**src/rtl/frame_packer_pkg.sv**
```systemverilog
// Shared types and header packing for the frame packer.
package frame_packer_pkg;

  typedef enum logic [1:0] {
    ST_IDLE,
    ST_HEADER,
    ST_PAYLOAD,
    ST_TRAILER
  } state_e;

  localparam logic [15:0] SYNC_WORD_DEFAULT = 16'hA5A5;
  localparam int unsigned HDR_CNT_W         = 16;

  function automatic logic [31:0] pack_header(input logic [15:0] sync,
                                              input logic [HDR_CNT_W-1:0] cnt);
    return {sync, cnt};
  endfunction

endpackage

```
**src/rtl/frame_packer_sync_fifo.sv**
```systemverilog
// Single-clock first-word-fall-through FIFO with occupancy count.
module sync_fifo #(
  parameter int unsigned WIDTH = 32,
  parameter int unsigned DEPTH = 32
) (
  input  logic                       clk,
  input  logic                       rst_n,
  input  logic                       wr_en_i,
  input  logic [WIDTH-1:0]           wr_data_i,
  input  logic                       rd_en_i,
  output logic [WIDTH-1:0]           rd_data_o,
  output logic [$clog2(DEPTH):0]     count_o
);

  localparam int unsigned AW = $clog2(DEPTH);
  localparam int unsigned CW = AW + 1;

  logic [WIDTH-1:0] mem_q [DEPTH];
  logic [AW-1:0]    wr_ptr_q, rd_ptr_q;
  logic [CW-1:0]    count_q;
  logic             wr_ok, rd_ok;

  assign wr_ok = wr_en_i && (count_q != CW'(DEPTH));
  assign rd_ok = rd_en_i && (count_q != '0);

  always_ff @(posedge clk) begin
    if (wr_ok) mem_q[wr_ptr_q] <= wr_data_i;
  end

  // Pointers wrap naturally because DEPTH is a power of two.
  always_ff @(posedge clk or negedge rst_n) begin
    if (!rst_n) begin
      wr_ptr_q <= '0;
      rd_ptr_q <= '0;
      count_q  <= '0;
    end else begin
      if (wr_ok) wr_ptr_q <= wr_ptr_q + AW'(1);
      if (rd_ok) rd_ptr_q <= rd_ptr_q + AW'(1);
      unique case ({wr_ok, rd_ok})
        2'b10:   count_q <= count_q + CW'(1);
        2'b01:   count_q <= count_q - CW'(1);
        default: count_q <= count_q;
      endcase
    end
  end

  assign rd_data_o = mem_q[rd_ptr_q];
  assign count_o   = count_q;

endmodule

```
**src/rtl/frame_packer.sv**
```systemverilog
// Groups buffered words into header / payload / XOR-trailer frames on a valid/ready stream.
module frame_packer
  import frame_packer_pkg::*;
#(
  parameter int unsigned PAYLOAD_LEN = 16,
  parameter int unsigned FIFO_DEPTH  = 32,
  parameter logic [15:0] SYNC_WORD   = SYNC_WORD_DEFAULT
) (
  input  logic        clk,
  input  logic        rst_n,
  input  logic [31:0] din,
  input  logic        din_valid,
  output logic [31:0] m_data,
  output logic        m_valid,
  input  logic        m_ready,
  output logic        m_last,
  output logic [15:0] frame_cnt,
  output logic        overflow,
  input  logic        clr_ovf
);

  localparam int unsigned CW = $clog2(FIFO_DEPTH) + 1;
  localparam int unsigned BW = $clog2(PAYLOAD_LEN + 1);

  state_e               state_q, state_d;
  logic [31:0]          m_data_q, m_data_d;
  logic                 m_valid_q, m_valid_d;
  logic                 m_last_q, m_last_d;
  logic [31:0]          chk_q, chk_d;
  logic [BW-1:0]        beat_q, beat_d;
  logic [HDR_CNT_W-1:0] frame_cnt_q, frame_cnt_d;
  logic                 overflow_q, overflow_d;

  logic [31:0]   fifo_head;
  logic [CW-1:0] fifo_count, buf_count;
  logic          full, wr_en, drop, pop, load, have_frame;

  // The payload word sitting in the output register still counts as buffered
  // until its handshake, so occupancy matches pop-on-handshake semantics.
  assign buf_count  = fifo_count + {{(CW-1){1'b0}}, state_q == ST_PAYLOAD};
  assign full       = buf_count >= CW'(FIFO_DEPTH);
  assign wr_en      = din_valid && !full;
  assign drop       = din_valid && full;
  assign have_frame = buf_count >= CW'(PAYLOAD_LEN);
  assign load       = !m_valid_q || m_ready;

  sync_fifo #(
    .WIDTH (32),
    .DEPTH (FIFO_DEPTH)
  ) u_fifo (
    .clk       (clk),
    .rst_n     (rst_n),
    .wr_en_i   (wr_en),
    .wr_data_i (din),
    .rd_en_i   (pop),
    .rd_data_o (fifo_head),
    .count_o   (fifo_count)
  );

  always_comb begin
    state_d     = state_q;
    m_data_d    = m_data_q;
    m_valid_d   = m_valid_q;
    m_last_d    = m_last_q;
    chk_d       = chk_q;
    beat_d      = beat_q;
    frame_cnt_d = frame_cnt_q;
    pop         = 1'b0;
    overflow_d  = drop ? 1'b1 : (clr_ovf ? 1'b0 : overflow_q);

    // Outside IDLE, m_valid is high, so load implies a handshake.
    if (load) begin
      unique case (state_q)
        ST_IDLE: begin
          m_valid_d = 1'b0;
          m_last_d  = 1'b0;
          if (have_frame) begin
            state_d   = ST_HEADER;
            m_data_d  = pack_header(SYNC_WORD, frame_cnt_q);
            m_valid_d = 1'b1;
          end
        end
        ST_HEADER: begin
          state_d  = ST_PAYLOAD;
          m_data_d = fifo_head;
          chk_d    = chk_q ^ fifo_head;
          beat_d   = BW'(1);
          pop      = 1'b1;
        end
        ST_PAYLOAD: begin
          if (beat_q == BW'(PAYLOAD_LEN)) begin
            state_d  = ST_TRAILER;
            m_data_d = chk_q;
            m_last_d = 1'b1;
          end else begin
            m_data_d = fifo_head;
            chk_d    = chk_q ^ fifo_head;
            beat_d   = beat_q + BW'(1);
            pop      = 1'b1;
          end
        end
        ST_TRAILER: begin
          frame_cnt_d = frame_cnt_q + 16'd1;
          chk_d       = '0;
          m_last_d    = 1'b0;
          if (have_frame) begin
            state_d  = ST_HEADER;
            m_data_d = pack_header(SYNC_WORD, frame_cnt_d);
          end else begin
            state_d   = ST_IDLE;
            m_data_d  = '0;
            m_valid_d = 1'b0;
          end
        end
        default: state_d = ST_IDLE;
      endcase
    end
  end

  always_ff @(posedge clk or negedge rst_n) begin
    if (!rst_n) begin
      state_q     <= ST_IDLE;
      m_data_q    <= '0;
      m_valid_q   <= 1'b0;
      m_last_q    <= 1'b0;
      chk_q       <= '0;
      beat_q      <= '0;
      frame_cnt_q <= '0;
      overflow_q  <= 1'b0;
    end else begin
      state_q     <= state_d;
      m_data_q    <= m_data_d;
      m_valid_q   <= m_valid_d;
      m_last_q    <= m_last_d;
      chk_q       <= chk_d;
      beat_q      <= beat_d;
      frame_cnt_q <= frame_cnt_d;
      overflow_q  <= overflow_d;
    end
  end

  assign m_data    = m_data_q;
  assign m_valid   = m_valid_q;
  assign m_last    = m_last_q;
  assign frame_cnt = frame_cnt_q;
  assign overflow  = overflow_q;

endmodule
```
**config.mk**
```make
export PLATFORM = ihp-sg13g2
export DESIGN_NAME = frame_packer
export DESIGN_NICKNAME = d
export VERILOG_FILES = /design/src/rtl/frame_packer_pkg.sv /design/src/rtl/frame_packer_sync_fifo.sv /design/src/rtl/frame_packer.sv
export SDC_FILE = /design/constraint.sdc
export NUM_CORES = 1
export LEC_CHECK = 0
export CAP_MARGIN = 30
export CORE_MARGIN = 20
export CORE_UTILIZATION = 50
export CTS_BUF_LIST = sg13g2_buf_8
export CTS_CLUSTER_DIAMETER = 60
export DETAILED_ROUTE_END_ITERATION = 16
export DONT_BUFFER_PORTS = 1
export PLACE_DENSITY = 0.68
export SETUP_SLACK_MARGIN = 0.5
export SLEW_MARGIN = 20
export SYNTH_ARGS = -nofsm -noshare
export SYNTH_HDL_FRONTEND = slang
export SYNTH_HIERARCHICAL = 1
export SYNTH_SLANG_ARGS = --single-unit
```
**constraint.sdc**
```tcl
create_clock -name clk -period 2.29 [get_ports clk]
set_clock_uncertainty 0.05 [all_clocks]
set_input_delay 0.5725 -clock clk [delete_from_list [all_inputs] [get_ports clk]]
set_output_delay 0.5725 -clock clk [all_outputs]
set_load 0.02 [all_outputs]
```
==> qor.yml, run 1 <==
run_status:
  status: "finished with violations"
  violations: "fanout limit"
clock_network:
  hold_buffers: 0
  cts_made_buffers: 201
  clk_transition_reported_paths_ns: 0.03
  cts_root_buf: "buf_8"
  cts_num_sinks: 1130
  h-tree-depth: 5
  cts_tree: "built"
  clk_path_buf_depth: 4
  clkLatencyLatePin_ns: 0.47
placement:
  port_buffers: 0
  place_inst: 4560
  globalplace.congestion: 0.482
  dpl_cell_area_sq_um: 104000
  hpwlAfterDp_um: 132000
floorplan:
  core_area_sq_um: 195000
  die_w_um: 484
  initial_utilization: 0.507
  ios: 88
  taps: 0
  die-area_sq_um: 235000
  die_y_um: 484
  fp-row-count: 116
critical_path:
  cpPeakStageDelay_ns: 0.19
  critical_path_class: "reg2reg"
  crit_fanout: 7
  worst_setup_path_start_kind: "flop"
  end_kind: "flop"
  cpMostUsedCell: "buf_4"
  crit_chain: "and4_1 -> nand3_1 -> xor2_1 -> and2_2 -> nand2b_1 -> buf_8 -> nor3_2 -> nand2_1 -> buf_4 -> buf_4 -> mux2_1"
  cp.arrival_ns: 2.26
  cp.required_ns: 2.58
  cp_slowest_cell: "nand2_1"
timing:
  fmax_mhz: 510
  setup-tns-final_ns: 0
  finalMaxSlewViolations: 0
  fanout_violations: 1
  rsz0062_at_grt: "true"
  maxSlewHeadroom: 0.854
  min_period_over_period: 0.857
  period_minus_slack_ns: 1.96
  finalSetupViolCount: 0
  hold_viol: 0
  tightest_slew_ns: 0.367
yosys:
  synth.distinct_cells: 43
  synth-seq-cells: 1130
  ys.flop_type: "dfrbpq_1"
  yosys_warnings: 4
  avgSynthCellArea_sq_um: 27.8
  synth_area_sq_um: 98700
  synthCells: 3555
  seq_area_frac_synth: 0.561
  synthTopCellsByArea: "dfrbpq_1 (56%), mux2_1 (20%), mux4_1 (12%)"
  netlist.area_leader.share: 0.561
  synth.largest_area_cell: "dfrbpq_1"
routing:
  drc: 0
  routed_wl_um: 194000
  vias: 31400
  metal2Wirelength_um: 102000
  vias_per_cell: 6.24
  detail-route-antenna-nets: 0
  wl_per_cell_um: 38.5
  metal4_wirelength_um: 4880
  drt_pre_antenna_iters: 5
  drt_iter0_drc: 1570
  wl_metal3_um: 87300
  highest_layer: "Metal5"
finish:
  fin_nets: 5030
  stdcell_count: 5039
  n_antenna_cell: 0
  seq_area_sq_um: 55400
  final.fill_count: 8723
  fin_area_sq_um: 118000
  drive_gt1_frac: 0.155
  multiInputGateArea_sq_um: 37300
  utilization: 0.607
  syn_to_final_growth_pct: 19.8
power:
  power_density_nw_per_um2: 668
  p_leak_nw: 5800
  ir_drop_uv: 8890
  totalPowerFinal_mw: 79.0
global_route:
  grt-ovfl-total: 0
  grtUsageTotal: 0.101
  grt_pass1_wl_um: 273000
  grt_max_degree: 107
  antenna_found_initial: 0
  grt_pass1_vias: 33000
hold_path:
  hp-class: "in2async"
job:
  maxCapViolations: 0
## flip-flops by register name (all words and copies together), names as in the netlist
register,cells
u_fifo/mem_q,1024
chk_q,32
m_data,32
frame_cnt,16
u_fifo/count_o,6
beat_q,5
u_fifo/rd_ptr_q,5
u_fifo/wr_ptr_q,5
state_q,2
m_last,1
m_valid,1
overflow,1
## synthesized netlist by cell type, types with 2 or more instances
master and number:
dfrbpq_1 1130, mux2_1 1075, mux4_1 308, buf_1 182, buf_8 111, nand2_1 102
buf_2 72, nor2_1 62, nand3_1 58, a22oi_1 46, o21ai_1 44, inv_1 42
a21oi_1 39, nand2b_1 39, xnor2_1 32, a21oi_2 29, buf_4 27, buf_16 24
a221oi_1 19, nor3_1 17, nand4_1 14, xor2_1 14, nand2_2 8, nor2b_1 8
and2_1 7, nor4_1 7, a21o_1 6, nand3b_1 5, nor2_2 4, inv_2 3
or2_1 3, or3_1 3, and3_1 2, and4_1 2, nor3_2 2, nor4_2 2
## stage by stage
step | worst slack [ns] | hold WS [ns]
after floorplan | 0.503 | 0.232
after global placement | -0.225 | 0.254
after detailed placement | -0.251 | 0.255
after CTS | 0.405 | 0.0927
after global routing | 0.206 | 0.0569
final | 0.328 | 0.169
## repair_timing
item	CTS	global route
resized for setup	289	463
setup endpoints to repair	1089	1037
setup buffers	78	152
pin swaps	25	41
## layer usage
metal,up-vias,track usage
Metal1,16100,-
Metal2,14700,0.239
Metal3,553,0.170
Metal4,7,0.00211
Metal5,-,0
## worst max-delay path, delay by kind of cell (launching register included)
| kind | cells | cell delay [ns] |
|---|---|---|
| buffers and inverters | 3 | 0.45 |
| muxes | 1 | 0.15 |
| DFF | 1 | 0.18 |
| xor gates and xnor gates | 1 | 0.13 |
| and+or+nand+nor | 6 | 0.88 |
## cell usage in the layout, fill, tap and decap left out, types with 6 or more instances in the layout
| master | instances |
|---|---|
| mux2_1 | 1051 |
| a21oi_2 | 33 |
| dfrbpq_2 | 6 |
| buf_1 | 224 |
| nand2b_1 | 39 |
| nor3_2 | 10 |
| nor3_1 | 9 |
| mux2_2 | 24 |
| o21ai_1 | 44 |
| buf_16 | 134 |
| a221oi_1 | 19 |
| nand2_2 | 39 |
| nand3_1 | 58 |
| a21o_1 | 6 |
| mux4_1 | 308 |
| tiehi | 1024 |
| a22oi_1 | 46 |
| inv_2 | 20 |
| inv_1 | 53 |
| buf_8 | 359 |
| dfrbpq_1 | 1124 |
| buf_2 | 71 |
| xnor2_1 | 32 |
| nand2_1 | 71 |
| a21oi_1 | 35 |
| buf_4 | 57 |
| nor2_1 | 57 |
| nor2_2 | 9 |
| xor2_1 | 14 |
| nand4_1 | 14 |
## path summary, 6_finish.rpt
kind                                                   to  slack (ns)  depth (start not counted)                          start
max                        u_fifo/mem_q[18][25]$_DFFE_PP_        0.33                         11  u_fifo/count_o[1]$_DFFE_PN0P_
min                                m_data[30]$_DFFE_PN0P_        0.17                          0                          rst_n
max reg2reg                u_fifo/mem_q[18][25]$_DFFE_PP_        0.33                         11  u_fifo/count_o[1]$_DFFE_PN0P_
min reg2reg                         beat_q[4]$_DFFE_PN0P_        0.26                          1          beat_q[4]$_DFFE_PN0P_
max in group asynchronous          m_data[13]$_DFFE_PN0P_        1.94                          0                          rst_n
min in group clk                     overflow$_DFFE_PN0P_        0.18                          2                      din_valid
## cell families (layout without fill, tap and decap cells)
| logic type | Yosys count | count (layout) | share of synthesized area |
|---|---|---|---|
| flops | 1130 | 1130 | 0.561 |
| mux | 1383 | 1383 | 0.317 |
| simple gates | 351 | 351 | 0.0310 |
| other cells | 1 | 1024 | 0.0000735 |
| xor+xnor | 46 | 46 | 0.00677 |
| buf+inv | 461 | 922 | 0.0641 |
| compound gates | 183 | 183 | 0.0205 |
## area by class of cell
class	instances	share of cell area
clock buffers	217	0.0433
clock inverters	32	0.00195
inverters	45	0.00215
multi-input cells	1963	0.315
flip-flops and latches	1130	0.468
tie cells	1024	0.0629
repair buffers	628	0.106
## power by group
group / switching, mW / total [mW] / internal (mW)
combinational: 9.33 / 24.5 / 15.2
sequential: 3.45 / 42.1 / 38.7
clock: 5.33 / 12.4 / 7.05
total: 18.1 / 79.0 / 60.9
Power figures use the tool's default switching activity.
==> run 2, diff against run 1 <==
--- a/config.mk
+++ b/config.mk
@@ -12,6 +12,7 @@
 export CTS_CLUSTER_DIAMETER = 60
 export DETAILED_ROUTE_END_ITERATION = 16
 export DONT_BUFFER_PORTS = 1
+export MAX_ROUTING_LAYER = Metal4
 export PLACE_DENSITY = 0.68
 export SETUP_SLACK_MARGIN = 0.5
 export SLEW_MARGIN = 20
==> constraint.sdc (replaced) <==
create_clock -name clk -period 2.3 [get_ports clk]
set_clock_uncertainty 0.05 [all_clocks]
set_input_delay 0.575 -clock clk [delete_from_list [all_inputs] [get_ports clk]]
set_output_delay 0.575 -clock clk [all_outputs]
set_load 0.02 [all_outputs]
==> run 2 against run 1 <==
The flow still finishes with violations (fanout limit). Flip-flop and latch count did not move. Count of clock-buffer cells in the layout fell by 3. Wire length fell by 2.4%. Critical endpoint is now u_fifo/wr_ptr_q[2]$_DFFE_PN0P_. First-iteration DRC count rose by 1.6%. Global-route usage rose by 3.7 points. Via count fell by 1.0%. Cell area fell by 2.0%. Die area did not move. Cell count fell by 0.58%. Highest routed layer is now Metal4.
==> qor.yml, run 2 (same netlist as run 1, synthesis figures left out) <==
run_status:
  status: "finished with violations"
  violations: "fanout limit"
global_route:
  grt_pass1_vias: 33500  # +1.6%
  grt_max_degree: 107  # unchanged
  grtUsageTotal: 0.138  # +0.0369
  top_usage_layer: "Metal2"
  metal4_usage: 0.00151  # -0.000598
  antenna_found_initial: 0  # unchanged
  grt_pass1_wl_um: 271000  # -0.59%
  grt-ovfl-total: 0  # unchanged
  grtUsagemetal2: 0.231  # -0.00755
  grtUsagemetal3: 0.173  # +0.00276
clock_network:
  h-tree-depth: 5  # unchanged
  cts_num_sinks: 1130  # unchanged
  cts_root_buf: "buf_8"
  clkLatencyLatePin_ns: 0.47  # about the same
  cts_tree: "built"
  hold_buffers: 0  # unchanged
  clk_transition_reported_paths_ns: 0.03  # about the same
  cts_made_buffers: 203  # +1.0%
  clk_path_buf_depth: 4  # unchanged
floorplan:
  die-area_sq_um: 235000  # unchanged
  die_y_um: 484  # unchanged
  fp-row-count: 116  # unchanged
  taps: 0  # unchanged
  initial_utilization: 0.507  # unchanged
  die_w_um: 484  # unchanged
  ios: 88  # unchanged
  core_area_sq_um: 195000  # unchanged
critical_path:
  r2r_setup_slack_ns: 0.34  # about the same
  rr_startpoint: "u_fifo/count_o[3]$_DFFE_PN0P_"
  cp.arrival_ns: 2.24  # -0.02 ns
  cp.required_ns: 2.58  # about the same
  end_kind: "flop"
  critical_path_class: "reg2reg"
  crit_fanout: 4  # -3
  cp-startpoint: "u_fifo/count_o[3]$_DFFE_PN0P_"
  worst_setup_path_start_kind: "flop"
placement:
  globalplace.congestion: 0.590  # +22%
  dp_slack_ns: -0.0476  # +0.204 ns
  hpwlAfterDp_um: 131000  # -0.34%
  port_buffers: 0  # unchanged
finish:
  final_cell_mix: "dfrbpq_1 (1125), mux2_1 (1054), tiehi (1024), buf_8 (364), mux4_1 (308)"
  fin_nets: 4997  # -0.66%
  n_antenna_cell: 0  # unchanged
  drive_gt1_frac: 0.147  # -0.00808
  regMostFlops: "u_fifo/mem_q"
  largest_reg_flops: 1024  # unchanged
  final_common_cell: "dfrbpq_1"
  syn_to_final_growth_pct: 17.4
timing:
  maxSlewHeadroom: 0.805  # -0.0489
  finalMaxSlewViolations: 0  # unchanged
  tightest_slew_ns: 0.490  # +0.123 ns
  period_minus_slack_ns: 1.96  # -0.00403 ns
  min_period_over_period: 0.851  # -0.00548
  fmax_mhz: 511  # +0.21%
  finalSetupViolCount: 0  # unchanged
  hold_viol: 0  # unchanged
  fanout_violations: 1  # unchanged
  rsz0062_at_grt: "true"
  setup_slack_ns: 0.342  # +0.0140 ns
power:
  p_sw_mw: 17.9  # -1.1%
  p_leak_nw: 5870  # +1.1%
  pwr-share-clk: 0.156  # about the same
  totalPowerFinal_mw: 78.6  # -0.55%
  internal_power_mw: 60.7  # -0.40%
  power_density_nw_per_um2: 679  # +1.5%
  comb_power_share: 0.311  # about the same
  ir_drop_uv: 12600  # +42%
  seqPwrFrac: 0.534  # about the same
  p_sw_frac: 0.228  # -0.00118
routing:
  drc: 0  # unchanged
  vias_per_cell: 6.21  # -0.45%
  wl_per_cell_um: 37.8  # -1.9%
  vias: 31100  # -1.0%
  drt_iter0_drc: 1595  # +1.6%
  routed_wl_um: 189000  # -2.4%
  detail-route-antenna-nets: 0  # unchanged
  drt_pre_antenna_iters: 5  # unchanged
hold_path:
  hp-class: "in2async"
job:
  maxCapViolations: 0  # unchanged
-- run 2: cell count changes in the layout (fill, tap and decap cells not counted), sizes merged --
cell | previous run | this run
inv | 77 | 86
buf | 845 | 807
-- run 2: stage by stage --
step | instances | util | cell area, sq um | hold WS [ns] | setup TNS (ns)
2_1_floorplan | 4578 | - | 106000 | 0.232 | 0
3_3_place_gp | 4563 | 0.534 | 104000 | 0.255 | -0.0949
3_5_place_dp | 4564 | 0.534 | 104000 | 0.257 | -0.429
4_1_cts | 4884 | 0.571 | 111000 | 0.0849 | 0
5_1_grt | 5010 | 0.595 | 116000 | 0.0677 | 0
6_report | 5010 | 0.595 | 116000 | 0.167 | 0
-- run 2: path summary, 6_finish.rpt --
path / cells past startpoint / to
setup / recovery: 17 / u_fifo/wr_ptr_q[2]$_DFFE_PN0P_
hold / removal: 0 / m_data[30]$_DFFE_PN0P_
setup reg to reg: 17 / u_fifo/wr_ptr_q[2]$_DFFE_PN0P_
hold reg to reg: 1 / u_fifo/mem_q[26][9]$_DFFE_PP_
max in group asynchronous: 0 / chk_q[9]$_DFFE_PN0P_
min in group clk: 2 / overflow$_DFFE_PN0P_
-- run 2: layout make-up --
type | instances | area (sq um)
Inverter | 45 | 252
Multi-Input combinational cell | 1963 | 37300
Tie cell | 1024 | 7430
Clock inverter | 41 | 307
Clock buffer | 214 | 5050
Sequential cell | 1130 | 55400
Timing Repair Buffer | 593 | 10100
Fill cell | 9002 | 78900
-- run 2: routing by layer --
| metal | up-vias | wire (um) |
|---|---|---|
| Metal1 | 16100 | - |
| Metal2 | 14500 | 97300 |
| Metal3 | 528 | 87300 |
| Metal4 | 0 | 4520 |
| Metal5 | - | 0 |
-- run 2: timing repair --
item	in CTS	in global routing
gates resized for setup	256	384
endpoints found under the setup margin	1081	870
setup buffers	65	126
pin swaps	24	43
-- run 2: power groups by stage --
stage / clock (mW) / combinational [mW] / sequential (mW)
5_1_grt: 13.0 / 26.0 / 42.6
3_3_place_gp: 0 / 21.1 / 42.1
6_report: 12.2 / 24.4 / 41.9
2_1_floorplan: 0 / 17.6 / 40.7
4_1_cts: 12.3 / 22.5 / 42.0
3_5_place_dp: 0 / 21.3 / 42.2
-- run 2: worst max-delay path, cell delays in order (launching register included) --
cell and delay [ns]:
dfrbpq_1 0.18, and4_1 0.16, nand3_1 0.10, xor2_1 0.11, and2_2 0.16, nand3_1 0.09, buf_1 0.09, buf_1 0.07
buf_1 0.07, buf_1 0.07, buf_1 0.07, buf_1 0.06, buf_1 0.08, buf_1 0.08, buf_1 0.06, buf_1 0.07
nor2_1 0.13, xnor2_1 0.12
==> run 3, diff against run 2 <==
--- a/config.mk
+++ b/config.mk
@@ -5,10 +5,11 @@
 export SDC_FILE = /design/constraint.sdc
 export NUM_CORES = 1
 export LEC_CHECK = 0
+export ABC_AREA = 1
 export CAP_MARGIN = 30
 export CORE_MARGIN = 20
 export CORE_UTILIZATION = 50
-export CTS_BUF_LIST = sg13g2_buf_8
+export CTS_BUF_LIST = sg13g2_buf_2 sg13g2_buf_4 sg13g2_buf_8
 export CTS_CLUSTER_DIAMETER = 60
 export DETAILED_ROUTE_END_ITERATION = 16
 export DONT_BUFFER_PORTS = 1
==> run 3 against run 2 <==
The run still ends with fanout limit unresolved. Power fell by 2.3%. Cell area is 12% higher. Wire length up 34%. Cell count rose by 57%. Global-route usage up 3.8 points. Worst setup slack worse by 0.24 ns. Critical endpoint is now overflow$_DFFE_PN0P_. Largest power group unchanged.
==> qor.yml, run 3 <==
routing:
  drc: 0  # unchanged
  drt_iter0_drc: 3593  # +130%
  routed_wl_um: 254000  # +34%
  wl_per_cell_um: 32.2  # -15%
  metal4_wirelength_um: 19600  # +330%
  wl_metal3_um: 112000  # +28%
  detail-route-antenna-nets: 0  # unchanged
  vias_per_cell: 6.22  # about the same
  metal2Wirelength_um: 123000  # +27%
  drt_pre_antenna_iters: 5  # unchanged
  vias: 49000  # +58%
clock_network:
  cts_root_buf: "buf_8"
  cts_tree: "built"
  clk_path_buf_depth: 4  # unchanged
  hold_buffers: 0  # unchanged
  clk_transition_reported_paths_ns: 0.03  # about the same
  h-tree-depth: 5  # unchanged
  clkLatencyLatePin_ns: 0.48  # about the same
  cts_made_buffers: 202  # -0.49%
  cts_num_sinks: 1130  # unchanged
finish:
  multiInputGateArea_sq_um: 37000  # -0.72%
  final_common_cell: "dfrbpq_1"
  regMostFlops: "u_fifo/mem_q"
  largest_reg_flops: 1024  # unchanged
  fin_area_sq_um: 129000  # +12%
  fin_nets: 7871  # +58%
  final.fill_count: 9017  # +0.17%
  utilization: 0.655  # +0.0599
  final_cell_mix: "dfrbpq_1 (1120), nand2_1 (1103), o21ai_1 (1061), tiehi (1024), nand3_1 (644)"
  stdcell_count: 7889  # +57%
  syn_to_final_growth_pct: 29.6
  seq_area_sq_um: 55400  # about the same
  drive_gt1_frac: 0.156  # +0.00843
  n_antenna_cell: 0  # unchanged
yosys:
  seq_area_frac_synth: 0.555  # -0.00558
  ys.flop_type: "dfrbpq_1"
  synth.largest_area_cell: "dfrbpq_1"
  synthCells: 5944  # +67%
  netlist.area_leader.share: 0.555  # -0.00558
  synth-seq-cells: 1130  # unchanged
  synth_area_sq_um: 99700  # +1.0%
  yosysMostFrequentCell: "nand2_1"
  synthTopCellsByArea: "dfrbpq_1 (56%), o21ai_1 (9.7%), nand2_1 (9.0%)"
  yosys_warnings: 4  # unchanged
  avgSynthCellArea_sq_um: 16.8  # -40%
  synth.distinct_cells: 34  # -21%
  synth.top_cells.by_count: "nand2_1 (1233), dfrbpq_1 (1130), o21ai_1 (1061)"
critical_path:
  crit_chain: "nand4_1 -> nand2b_1 -> nor2_2 -> xnor2_1 -> buf_1 -> buf_1 -> buf_1 -> buf_1 -> buf_1 -> buf_1 -> buf_1 -> buf_2 -> buf_1 -> buf_1 -> buf_1 -> buf_1 -> buf_1 -> buf_1 -> buf_1 -> buf_1 -> buf_2 -> nand2_2 -> o21ai_1"
  worst_setup_path_start_kind: "flop"
  cpMostUsedCell: "buf_1"
  crit_fanout: 2  # -2
  cpPeakStageDelay_ns: 0.19  # about the same
  critPathBufInv: 17  # +7
  end_kind: "flop"
  cp-startpoint: "u_fifo/count_o[3]$_DFFE_PN0P_"
  rr_startpoint: "u_fifo/count_o[3]$_DFFE_PN0P_"
  critical_path_class: "reg2reg"
  cp_slowest_cell: "dfrbpq_2"
  cp.required_ns: 2.59  # about the same
  path_delay_family: "buffers and inverters"
  cp.arrival_ns: 2.49  # +0.25 ns
floorplan:
  die_y_um: 486  # +0.46%
  fp-row-count: 117  # +0.86%
  die_w_um: 486  # +0.46%
  core_area_sq_um: 197000  # +1.3%
  initial_utilization: 0.505  # -0.00145
  die-area_sq_um: 237000  # +0.93%
  ios: 88  # unchanged
  taps: 0  # unchanged
timing:
  setup-tns-final_ns: 0  # unchanged
  finalMaxSlewViolations: 0  # unchanged
  tightest_slew_ns: 0.680  # +0.190 ns
  hold_ws_ns: 0.143  # -0.0245 ns
  setup_slack_ns: 0.0986  # -0.243 ns
  finalSetupViolCount: 0  # unchanged
  maxSlewHeadroom: 0.729  # -0.0759
  min_period_over_period: 0.957  # +0.106
  rsz0062_at_grt: "true"
  period_minus_slack_ns: 2.20  # +0.243 ns
  fmax_mhz: 454  # -11%
  hold_viol: 0  # unchanged
  fanout_violations: 1  # unchanged
global_route:
  grt-ovfl-total: 0  # unchanged
  grt_pass1_wl_um: 356000  # +31%
  grtUsagemetal2: 0.301  # +0.0699
  top_usage_layer: "Metal2"
  grt_pass1_vias: 47300  # +41%
  antenna_found_initial: 0  # unchanged
  grtUsageTotal: 0.177  # +0.0384
  grt_max_degree: 107  # unchanged
  metal4_usage: 0.00981  # +0.00830
  grtUsagemetal3: 0.210  # +0.0373
power:
  totalPowerFinal_mw: 76.8  # -2.3%
  p_sw_mw: 22.4  # +25%
  p_leak_nw: 5330  # -9.2%
  comb_power_share: 0.325  # +0.014
  pwr-share-clk: 0.163  # +0.007
  internal_power_mw: 54.3  # -10%
  ir_drop_uv: 56500  # +350%
  p_sw_frac: 0.292  # +0.0642
  seqPwrFrac: 0.512  # -0.022
  power_density_nw_per_um2: 594  # -12%
run_status:
  status: "finished with violations"
  violations: "fanout limit"
placement:
  port_buffers: 0  # unchanged
  place_inst: 7334  # +61%
  hpwlAfterDp_um: 172000  # +31%
  globalplace.congestion: 0.604  # +2.5%
  dpl_cell_area_sq_um: 108000  # +3.9%
  dp_slack_ns: 0.0533  # +0.101 ns
hold_path:
  hp-class: "in2reg"
  hp-start: "clr_ovf"
job:
  maxCapViolations: 0  # unchanged
run 3: power by group through the flow:
stage / Combinational [mW] / Sequential (mW) / Clock [mW]
finish: 24.9 / 39.3 / 12.5
global route: 27.0 / 39.8 / 13.2
CTS: 22.9 / 39.1 / 12.4
detailed placement: 20.3 / 39.3 / 0
global placement: 19.8 / 39.2 / 0
floorplan: 13.8 / 38.3 / 0
run 3: path summary, 6_finish.rpt:
check | endpoint | slack [ns] | cells after the start
max in group asynchronous | m_data[21]$_DFFE_PN0P_ | 1.93 | 0
max reg2reg | overflow$_DFFE_PN0P_ | 0.1 | 23
max | overflow$_DFFE_PN0P_ | 0.1 | 23
min reg2reg | u_fifo/mem_q[5][6]$_DFFE_PP_ | 0.23 | 2
min | overflow$_DFFE_PN0P_ | 0.14 | 1
min in group asynchronous | m_data[13]$_DFFE_PN0P_ | 0.16 | 0
run 3: logic make-up (layout without fill, tap and decap cells):
kind of cell	count (synthesis)	count (layout)	share of synthesized area
other cells	1	1024	0.0000728
buf+inv	651	1573	0.0798
compound gates	1481	1481	0.139
flops	1130	1130	0.555
mux	8	8	0.00147
xor+xnor	22	22	0.00320
simple gates	2651	2651	0.221
run 3: repair_timing:
| item | in CTS | in global routing |
|---|---|---|
| endpoints found under the setup margin | 1091 | 1104 |
| pin swaps | 70 | 37 |
| gates resized for setup | 1129 | 393 |
| setup buffers | 201 | 95 |
run 3: worst register-to-register path, stage delays in order, from the launching register on:
cell and delay [ns]:
dfrbpq_2 0.19, nand4_1 0.10, nand2b_1 0.14, nor2_2 0.09
xnor2_1 0.11, buf_1 0.10, buf_1 0.07, buf_1 0.07
buf_1 0.07, buf_1 0.07, buf_1 0.07, buf_1 0.09
buf_2 0.09, buf_1 0.07, buf_1 0.07, buf_1 0.08
buf_1 0.07, buf_1 0.07, buf_1 0.07, buf_1 0.07
buf_1 0.08, buf_2 0.09, nand2_2 0.05, o21ai_1 0.04
run 3: final cells by class:
cell class              instances  share of cell area
inverters                      92             0.00433
tie cells                    1024              0.0576
clock buffers                 215              0.0393
repair buffers               1222               0.181
clock inverters                44             0.00230
multi-input cells            4162               0.286
flip-flops and latches       1130               0.429
run 3: layer usage:
layer,share of wire,up-vias
Metal1,-,23800
Metal2,0.48,23000
Metal3,0.44,2241
Metal4,0.077,0
Metal5,0,-
